## config.mk

```make
export PLATFORM = ihp-sg13g2
export DESIGN_NAME = alu_ex_mem_stage
export DESIGN_NICKNAME = d
export VERILOG_FILES = /design/src/rtl/alu_ex_mem_stage.sv
export SDC_FILE = /design/constraint.sdc
export NUM_CORES = 1
export LEC_CHECK = 0
export ABC_CLOCK_PERIOD_IN_PS = 1900
export BUFFER_PORTS_ARGS = -buffer_cell sg13g2_buf_2
export CORE_MARGIN = 17
export CORE_UTILIZATION = 50
export CTS_BUF_LIST = sg13g2_buf_8
export DETAILED_ROUTE_END_ITERATION = 10
export PLACE_DENSITY = 0.87
export SYNTH_ARGS = -nofsm -noshare
export SYNTH_HDL_FRONTEND = slang
export SYNTH_SLANG_ARGS = --single-unit
```

## constraint.sdc

```tcl
create_clock -name clk -period 1.9 [get_ports clk]
set_clock_uncertainty 0.2 [all_clocks]
set_input_delay 0.19 -clock clk [delete_from_list [all_inputs] [get_ports clk]]
set_output_delay 0.19 -clock clk [all_outputs]
set_load 0.005 [all_outputs]
```

## src/rtl/alu_ex_mem_stage.sv

```systemverilog
// Execute-to-memory pipeline register behind the 32-bit Alu.
// Holds up to two results (head + skid) behind a valid/ready handshake,
// resolves taken branches into a one-cycle pulse and converts signed
// ADD/SUB overflow into a precise exception that stalls intake until acked.
module alu_ex_mem_stage #(
  parameter int DATA_W = 32,
  parameter int REG_W  = 5
) (
  input  logic              clk,
  input  logic              rst_n,
  input  logic              in_valid,
  output logic              in_ready,
  input  logic [DATA_W-1:0] alu_out,
  input  logic              alu_cmp,
  input  logic              alu_ov,
  input  logic [2:0]        alu_op,
  input  logic              alu_uns,
  input  logic [REG_W-1:0]  in_rd,
  input  logic              in_reg_write,
  input  logic              in_is_branch,
  input  logic [DATA_W-1:0] in_target,
  input  logic [DATA_W-1:0] in_pc,
  input  logic              flush,
  output logic              out_valid,
  input  logic              out_ready,
  output logic [DATA_W-1:0] out_result,
  output logic [REG_W-1:0]  out_rd,
  output logic              out_reg_write,
  output logic              branch_taken,
  output logic [DATA_W-1:0] branch_target,
  output logic              exc_valid,
  output logic [DATA_W-1:0] exc_epc,
  input  logic              exc_ack
);

  typedef enum logic {ST_RUN, ST_TRAP} state_t;

  localparam logic [2:0] OP_ADD = 3'b010;
  localparam logic [2:0] OP_SUB = 3'b110;

  state_t              state_q, state_d;
  logic                rdy_q, rdy_d;
  logic                head_vld_q, head_vld_d;
  logic [DATA_W-1:0]   head_res_q, head_res_d;
  logic [REG_W-1:0]    head_rd_q, head_rd_d;
  logic                head_rw_q, head_rw_d;
  logic                skid_vld_q, skid_vld_d;
  logic [DATA_W-1:0]   skid_res_q, skid_res_d;
  logic [REG_W-1:0]    skid_rd_q, skid_rd_d;
  logic                skid_rw_q, skid_rw_d;
  logic                bt_q, bt_d;
  logic [DATA_W-1:0]   btgt_q, btgt_d;
  logic [DATA_W-1:0]   epc_q, epc_d;

  logic accept;
  logic pop;
  logic trap_hit;
  logic in_rw;

  // Handshake decode and next-state for buffer, trap FSM and branch pulse.
  always_comb begin
    accept   = in_valid & rdy_q;
    pop      = head_vld_q & out_ready;
    // Only signed add/subtract can trap; unsigned wrap and logic-op flags are benign.
    trap_hit = alu_ov & ~alu_uns & ((alu_op == OP_ADD) | (alu_op == OP_SUB));
    // Trapping and branch instructions never commit a register write.
    in_rw    = in_reg_write & ~trap_hit & ~in_is_branch;

    state_d    = state_q;
    head_vld_d = head_vld_q;
    head_res_d = head_res_q;
    head_rd_d  = head_rd_q;
    head_rw_d  = head_rw_q;
    skid_vld_d = skid_vld_q;
    skid_res_d = skid_res_q;
    skid_rd_d  = skid_rd_q;
    skid_rw_d  = skid_rw_q;
    bt_d       = 1'b0;
    btgt_d     = btgt_q;
    epc_d      = epc_q;

    if (flush) begin
      // Squash everything, including this cycle's accept; payloads are left as-is.
      head_vld_d = 1'b0;
      skid_vld_d = 1'b0;
      state_d    = ST_RUN;
    end else begin
      if (pop) begin
        if (skid_vld_q) begin
          // in_ready was low (skid full), so no accept can coincide here.
          head_vld_d = 1'b1;
          head_res_d = skid_res_q;
          head_rd_d  = skid_rd_q;
          head_rw_d  = skid_rw_q;
          skid_vld_d = 1'b0;
        end else if (accept) begin
          head_vld_d = 1'b1;
          head_res_d = alu_out;
          head_rd_d  = in_rd;
          head_rw_d  = in_rw;
        end else begin
          head_vld_d = 1'b0;
        end
      end else if (accept) begin
        if (head_vld_q) begin
          skid_vld_d = 1'b1;
          skid_res_d = alu_out;
          skid_rd_d  = in_rd;
          skid_rw_d  = in_rw;
        end else begin
          head_vld_d = 1'b1;
          head_res_d = alu_out;
          head_rd_d  = in_rd;
          head_rw_d  = in_rw;
        end
      end

      if (accept && trap_hit) begin
        state_d = ST_TRAP;
        epc_d   = in_pc;
      end else if (state_q == ST_TRAP && exc_ack) begin
        state_d = ST_RUN;
      end

      if (accept && in_is_branch && alu_cmp && !trap_hit) begin
        bt_d   = 1'b1;
        btgt_d = in_target;
      end
    end

    // Registered ready: open only with a free skid slot and no pending trap.
    rdy_d = ~skid_vld_d & (state_d == ST_RUN);
  end

  // State and payload registers; everything clears on asynchronous reset.
  always_ff @(posedge clk or negedge rst_n) begin
    if (!rst_n) begin
      state_q    <= ST_RUN;
      rdy_q      <= 1'b0;
      head_vld_q <= 1'b0;
      head_res_q <= '0;
      head_rd_q  <= '0;
      head_rw_q  <= 1'b0;
      skid_vld_q <= 1'b0;
      skid_res_q <= '0;
      skid_rd_q  <= '0;
      skid_rw_q  <= 1'b0;
      bt_q       <= 1'b0;
      btgt_q     <= '0;
      epc_q      <= '0;
    end else begin
      state_q    <= state_d;
      rdy_q      <= rdy_d;
      head_vld_q <= head_vld_d;
      head_res_q <= head_res_d;
      head_rd_q  <= head_rd_d;
      head_rw_q  <= head_rw_d;
      skid_vld_q <= skid_vld_d;
      skid_res_q <= skid_res_d;
      skid_rd_q  <= skid_rd_d;
      skid_rw_q  <= skid_rw_d;
      bt_q       <= bt_d;
      btgt_q     <= btgt_d;
      epc_q      <= epc_d;
    end
  end

  assign in_ready      = rdy_q;
  assign out_valid     = head_vld_q;
  assign out_result    = head_res_q;
  assign out_rd        = head_rd_q;
  assign out_reg_write = head_rw_q;
  assign branch_taken  = bt_q;
  assign branch_target = btgt_q;
  assign exc_valid     = (state_q == ST_TRAP);
  assign exc_epc       = epc_q;

endmodule

```

==> impl_metrics.tcl, run 1 <==
set metrics [dict create \
    p_int_w 0.007734 \
    switching_power_w 0.001683 \
    cts_tree "built" \
    wirelength_metal2_um 15900 \
    dpl.hpwl_um 18080 \
    clk_latency_ps 300 \
    leakagePower_nw 504.4 \
    metal2_usage_pct 30.74 \
    endpoint_kind "register" \
    fin_setup_tns_ps 0 \
    p_clk_share_pct 30.8 \
    pwr-share-seq_pct 56.3 \
    period_share_pct 91.77 \
    cp-start-kind "input port" \
    drt_iter0_markers 285 \
    grt_pass1_vias 4958 \
    finalSetupViolations 0 \
    routed_wl_um 27280 \
    ys_ff_latch 145 \
    yosysMostFrequentCell "mux2_1" \
    gr-total-overflow 0 \
    grt_pass1_wl_um 40050 \
    critPathArrivalTime_ps 1710 \
    crit_type "input port to register" \
    outcome "finished, violations left" \
    cp.required_ps 1870 \
    grt_use_metal4_pct 0.1474 \
    rsz0062_at_grt "no" \
    violations "fanout limit" \
    crit_fanout 8 \
    final_util_pct 75.46 \
    wl_metal4_um 1157 \
    core_area_um2 21300 \
    synth_common_cells "175 x mux2_1, 145 x dfrbpq_1, 11 x buf_8" \
    layout.cells.non_filler 805 \
    nets 907 \
    drc 0 \
    maxSlewViolCount 0 \
    start_util_pct 51.95 \
    synth_top_cell_by_area "dfrbpq_1" \
    min_period_ps 1744 \
    wl_per_cell_um 33.89 \
    swShare_pct 17.87 \
    clk_pin_slew_worst_paths_ps 30 \
    syn_inst 376 \
    rows 38 \
    drv_fanout 1 \
    ys.flop_type "dfrbpq_1" \
    pin_count 221 \
    power.combinational.fraction_pct 12.8 \
    diodes 0 \
    dr.pass1.iters 4 \
    area_growth_pct 45.25 \
    relSlewSlack_pct 85.63 \
    die_h_um 182.8 \
    synth_nets 491 \
    drv_cap 0 \
    gp_congestion 0.5740 \
    synth.distinct_cells 20 \
    grt-busiest-layer "Metal2" \
    syn_avg_cell_area_um2 29.44 \
    io_buffers 219 \
    ys_top_cells_by_area "dfrbpq_1 64%, mux2_1 29%, buf_8 2.3%, buf_16 1.2%, buf_2 0.57%" \
    via_per_inst 5.800 \
    powerDensity_nw_per_um2 585.8 \
    cts_max_level 5 \
    yosys_warnings 1 \
    hold_violations 0 \
    synth_top_area_share_pct 64.18 \
    postRouteAntennaNets 0 \
    max-clock-path-buffers 3 \
    worstMarginPinSlew_ps 360.2 \
    dr_wl_metal3_um 10220 \
    cts_inserted_buffers 49 \
    clkSinkCount 145 \
    grt_max_degree 17 \
    grtUsageTotal_pct 10.77 \
    die_area_um2 33410 \
    ir_drop_v 0.008825 \
    root_buffer "buf_8" \
    syn_area_um2 11070 \
    die_w_um 182.8 \
    drive_above_1_share_pct 34.91 \
    vias 4669 \
    metal3_usage_pct 14.14 \
    place_inst 629 \
    fmax_mhz 573.5 \
    hp-class "input port to register" \
    tap_cells 0 \
    ys_seq_area_share_pct 64.18 \
    antenna_found_initial 0 \
]
-- flip-flops by register name, indices dropped and copies added (netlist names) --
signal,flops
skid_vld_q,1
exc_epc,32
branch_taken,1
skid_rw_q,1
branch_target,32
out_valid,1
skid_rd_q,5
out_reg_write,1
out_result,32
skid_res_q,32
out_rd,5
exc_valid,1
in_ready,1
-- per-stage QoR --
step	hold WS (ps)	total power (W)	worst slack, ps	cell area (um^2)
2_1_floorplan	79.72	0.005711	688.9	11070
3_3_place_gp	97.14	0.006296	352.0	13030
3_5_place_dp	92.51	0.006361	294.4	13030
4_1_cts	53.45	0.009382	53.03	16050
5_1_grt	49.01	0.009719	93.96	16080
6_report	64.91	0.009417	156.3	16080
-- power groups by stage --
stage / clock [W] / sequential [W] / combinational (W)
finish: 0.00291 / 0.00530 / 0.00121
floorplan: 0 / 0.00525 / 0.000459
global placement: 0 / 0.00528 / 0.00101
CTS: 0.00290 / 0.00529 / 0.00119
global route: 0.00307 / 0.00535 / 0.00129
detailed placement: 0 / 0.00532 / 0.00104
-- worst max-delay path, stage by stage --
cell,delay (ps)
dlygate4sd3_1,370
buf_2,100
nand3_1,50
buf_4,110
buf_1,200
buf_1,130
nand4_1,100
dlygate4sd3_1,400
a21oi_1,70
-- path summary, 6_finish.rpt --
path | start | endpoint | slack, ps | cells after the start
min in group asynchronous | rst_n | out_result[3]$_DFFE_PN0P_ | 90 | 2
hold / removal | in_valid | skid_res_q[16]$_DFFE_PN0P_ | 60 | 4
setup / recovery | out_ready | out_reg_write$_DFFE_PN0P_ | 160 | 9
setup reg to reg | out_valid$_DFFE_PN0P_ | out_reg_write$_DFFE_PN0P_ | 250 | 7
hold reg to reg | skid_rw_q$_DFFE_PN0P_ | skid_rw_q$_DFFE_PN0P_ | 110 | 2
max in group asynchronous | rst_n | branch_target[9]$_DFFE_PN0P_ | 970 | 4
-- layer usage --
layer,vias up,share of wire (%)
Metal1,2310,-
Metal2,2222,58
Metal3,137,37
Metal4,0,4.2
Metal5,-,0
-- kinds of logic after synthesis --
kind of cell	synth area share, %
compound gates	0.5902
simple gates	1.557
mux	28.69
flops	64.18
buf+inv	4.984
-- layout by cell type (no fill, tap or decap), types with 3 or more instances in the layout --
cell           instances
buf_2                224
buf_8                 51
nor2_1                 3
dlygate4sd3_1        109
nand4_1                4
dfrbpq_1             145
buf_4                  3
mux2_1               175
buf_1                 51
inv_1                 24
-- area by class of cell --
cell class                      count  area [um^2]
Clock inverter                     15        81.65
Inverter                            9        48.99
Fill cell                         744         5229
Timing Repair Buffer              389         4273
Multi-Input combinational cell    198         3413
Clock buffer                       49         1156
Sequential cell                   145         7103
-- repair_timing --
item	in CTS	in global routing
setup endpoints to repair	0	1
hold buffers	109	0
endpoints found under the hold margin	141	0
gates resized for setup	0	0
setup buffers	0	3
Note: power is estimated with default switching activity, not from simulation.
==> run 2: changes to the inputs <==
CORE_UTILIZATION = 56   (was 50)
GPL_TIMING_DRIVEN = 0   (was not set)
PLACE_DENSITY = 0.95   (was 0.87)
==> impl_metrics.tcl, run 2 (synthesized netlist as in run 1, its figures left out) <==
set metrics [dict create \
    root_buffer "buf_8" \
    postCtsSetupRepairBufs 0 \
    worstMarginPinSlew_ps 295.6 \
    clkSinkCount 145 \
    outcome "finished, violations left" \
    grt_pass1_wl_um 43680 \
    rsz0062_at_grt "no" \
    die_area_um2 30480 \
    start_util_pct 58.03 \
    clk_latency_ps 300 \
    dr.pass1.iters 4 \
    endpoint_kind "register" \
    core_area_um2 19070 \
    fin_setup_tns_ps 0 \
    fmax_mhz 549.4 \
    maxSlewViolCount 0 \
    via_per_inst 6.053 \
    hold_violations 0 \
    dpl.hpwl_um 18660 \
    hp-class "input port to register" \
    die_w_um 174.6 \
    fin_hold_ws_ps 50.26 \
    violations "fanout limit" \
    r2r_start "out_valid$_DFFE_PN0P_" \
    max-clock-path-buffers 3 \
    place_ws_ps 52.34 \
    vias 4903 \
    cp.required_ps 1870 \
    min_period_ps 1820 \
    setup_slack_ps 79.91 \
    cts_max_level 5 \
    tap_cells 0 \
    postRouteAntennaNets 0 \
    final_util_pct 85.88 \
    drt_iter0_markers 423 \
    final_common_cell "buf_2" \
    min-delay-start "in_valid" \
    diodes 0 \
    grtUsageTotal_pct 13.10 \
    drc 0 \
    cp-start-kind "input port" \
    ir_drop_v 0.004931 \
    cts_tree "built" \
    gr-total-overflow 0 \
    clk_pin_slew_worst_paths_ps 30 \
    grt_pass1_vias 5183 \
    drv_fanout 1 \
    drv_cap 0 \
    cts_inserted_buffers 49 \
    final_cell_mix "228 x buf_2, 175 x mux2_1, 145 x dfrbpq_1" \
    relSlewSlack_pct 88.21 \
    cp-startpoint "out_ready" \
    drive_above_1_share_pct 36.67 \
    rows 36 \
    pin_count 221 \
    io_buffers 218 \
    critPathArrivalTime_ps 1790 \
    placed_cell_area_um2 13360 \
    powerDensity_nw_per_um2 580.6 \
    crit_type "input port to register" \
    area_growth_pct 48.00 \
    leakagePower_nw 365.4 \
    wl_per_cell_um 36.86 \
    die_h_um 174.6 \
    antenna_found_initial 0 \
    grt_max_degree 17 \
    gp_congestion 0.5680 \
    finalSetupViolations 0 \
    period_share_pct 95.79 \
    crit_fanout 8 \
    routed_wl_um 29850 \
    nets 912 \
    fin_area_um2 16380 \
]
-- run 2: changes by cell type in the layout (fill, tap and decap cells not counted), sizes merged --
cell,previous run,this run
buf,329,334
-- run 2: path summary, 6_finish.rpt --
check                                                     end  slack [ps]  depth (start not counted)
worst min register to register          skid_rw_q$_DFFE_PN0P_         100                          2
worst max-delay path                    skid_rw_q$_DFFE_PN0P_          80                          8
max in group asynchronous       branch_target[24]$_DFFE_PN0P_         660                          5
worst max register to register          skid_rw_q$_DFFE_PN0P_         120                          8
worst min-delay path                       in_ready$_DFF_PN0_          50                          4
min in group asynchronous          skid_res_q[15]$_DFFE_PN0P_         240                          3
-- run 2: cell type report --
cell class	count	area [um^2]
flip-flops and latches	145	7103
repair buffers	370	4075
multi-input cells	198	3413
fillers	498	2693
clock buffers	49	1156
plain buffers	24	502.6
clock inverters	15	81.65
inverters	9	48.99
-- run 2: critical path, cell delays in order --
cell and delay, ps:
dlygate4sd3_1 380, buf_2 110, nor4_2 230, buf_8 140, buf_2 160, nand4_1 130, dlygate4sd3_1 410, o21ai_1 40
-- run 2: where the power goes --
| part | switching (W) | total [W] | internal [W] |
|---|---|---|---|
| logic | 0.000455 | 0.00126 | 0.000805 |
| registers | 0.000276 | 0.00531 | 0.00504 |
| clock network | 0.00103 | 0.00294 | 0.00191 |
| total | 0.00176 | 0.00951 | 0.00775 |
-- run 2: timing repair --
item,in CTS,in global routing
hold buffers,109,0
gates resized for setup,0,3
setup endpoints to repair,0,13
hold endpoints to repair,141,0
-- run 2: metal layers --
layer | GRT usage [%] | up-vias | wire (um)
Metal3 | 16.57 | 159 | 11060
Metal4 | 0.8136 | 0 | 1155
Metal5 | 0 | - | 0
Metal2 | 37.72 | 2421 | 17640
Metal1 | - | 2323 | -
-- run 2: stage by stage --
| step | total power, W | instances |
|---|---|---|
| 2_1_floorplan | 0.005711 | 376 |
| 3_5_place_dp | 0.006385 | 637 |
| 3_3_place_gp | 0.006305 | 594 |
| 6_report | 0.009510 | 810 |
| 4_1_cts | 0.009426 | 810 |
| 5_1_grt | 0.009808 | 810 |
==> run 3: changes to the inputs <==
CTS_BUF_LIST = sg13g2_buf_4   (was sg13g2_buf_8)
==> impl_metrics.tcl, run 3 (synthesized netlist as in run 1, its figures left out) <==
set metrics [dict create \
    dr.pass1.iters 4 \
    total_power_w 0.008393 \
    io_buffers 218 \
    via_per_inst 6.057 \
    routed_wl_um 29730 \
    root_buffer "buf_4" \
    hold_violations 0 \
    rr_worst_depth 9 \
    final_cell_mix "226 x buf_2, 175 x mux2_1, 145 x dfrbpq_1" \
    diodes 0 \
    holdPathEnd "out_reg_write$_DFFE_PN0P_" \
    crit_fanout 8 \
    endpoint_kind "register" \
    min_path_cells 4 \
    start_util_pct 58.03 \
    postRouteAntennaNets 0 \
    cts_tree "built" \
    critPathArrivalTime_ps 1900 \
    setup_slack_ps 62.18 \
    die_area_um2 30480 \
    cp-startpoint "out_ready" \
    grt_pass1_vias 5148 \
    cts_max_level 5 \
    grt_max_degree 17 \
    clk_latency_ps 380 \
    dpl.hpwl_um 18660 \
    drt_iter0_markers 348 \
    worstMarginPinSlew_ps 289.4 \
    final_common_cell "buf_2" \
    drv_fanout 1 \
    min-delay-start "alu_op[1]" \
    cts_inserted_buffers 49 \
    top_layer "Metal5" \
    violations "fanout limit" \
    fin_hold_ws_ps 47.22 \
    pin_count 221 \
    drv_cap 0 \
    dr_wl_metal3_um 10760 \
    relSlewSlack_pct 88.46 \
    cp-start-kind "input port" \
    leakagePower_nw 369.7 \
    rsz0062_at_grt "no" \
    r2r_start "out_valid$_DFFE_PN0P_" \
    wirelength_metal2_um 17770 \
    core_area_um2 19070 \
    drc 0 \
    wl_per_cell_um 36.52 \
    min_period_ps 1838 \
    die_w_um 174.6 \
    rrSetupSlack_ps 100 \
    antenna_found_initial 0 \
    place_ws_ps 52.34 \
    max-clock-path-buffers 3 \
    grt_pass1_wl_um 43340 \
    outcome "finished, violations left" \
    clk_pin_slew_worst_paths_ps 40 \
    vias 4930 \
    tap_cells 0 \
    finalSetupViolations 0 \
    gr-total-overflow 0 \
    hp-class "input port to register" \
    cp.required_ps 1970 \
    area_growth_pct 44.54 \
    drive_above_1_share_pct 36.24 \
    ir_drop_v 0.004730 \
    rows 36 \
    gp_congestion 0.5680 \
    fmax_mhz 544.1 \
    crit_type "input port to register" \
    worstReg2RegEnd "out_result[20]$_DFFE_PN0P_" \
    powerDensity_nw_per_um2 524.6 \
    postCtsSetupRepairBufs 0 \
    die_h_um 174.6 \
    period_share_pct 96.73 \
    grtUsageTotal_pct 12.97 \
    nets 916 \
    maxSlewViolCount 0 \
    clkSinkCount 145 \
    wl_metal4_um 1149 \
]
[run 3: changes by cell type in the layout (fill, tap and decap cells not counted)]
cell / delta
buf_1: +2
buf_2: -2
buf_4: +49
buf_8: -49
dlygate4sd3_1: +4
[run 3: how the worst max path moves through the flow]
stage / endpoint / cells past startpoint
floorplan: out_result[18]$_DFFE_PN0P_ / 7
global placement: exc_epc[3]$_DFFE_PN0P_ / 1
detailed placement: skid_res_q[9]$_DFFE_PN0P_ / 8
CTS: skid_rw_q$_DFFE_PN0P_ / 8
global route: out_result[20]$_DFFE_PN0P_ / 9
finish: out_result[20]$_DFFE_PN0P_ / 10
[run 3: timing repair]
| action | 4_1_cts | 5_1_grt |
|---|---|---|
| gates resized for setup | 0 | 1 |
| endpoints found under the setup margin | 0 | 9 |
| endpoints found under the hold margin | 144 | 3 |
| hold buffers | 111 | 2 |
[run 3: metrics by stage]
stage | utilization (%) | cell area (um^2) | setup TNS [ps] | std cells
floorplan | - | 11070 | 0 | 376
global placement | 68.40 | 13050 | -51980 | 594
detailed placement | 70.03 | 13360 | 0 | 637
CTS | 83.69 | 15960 | 0 | 812
global route | 83.88 | 16000 | 0 | 814
finish | 83.88 | 16000 | 0 | 814
[run 3: final cells by class]
cell class	instances	area, um^2
plain buffers	24	502.6
clock buffers	49	711.2
clock inverters	15	81.65
fillers	551	3075
inverters	9	48.99
multi-input cells	198	3413
flip-flops and latches	145	7103
repair buffers	374	4137
[run 3: critical path: stages]
cell and delay [ps]:
dlygate4sd3_1 380, buf_2 110, nand3_1 50, buf_2 100, buf_8 80, buf_1 230, buf_4 180, buf_1 220
mux2_1 230, mux2_1 130
[run 3: layer usage]
layer	global-route usage, %	vias up
Metal1	-	2323
Metal2	38.17	2440
Metal3	16.11	163
Metal4	0.3550	4
Metal5	0	-
[run 3: power breakdown]
group	switching (W)	internal [W]
combinational	0.000457	0.000825
sequential	0.000276	0.00502
clock	0.000847	0.000966
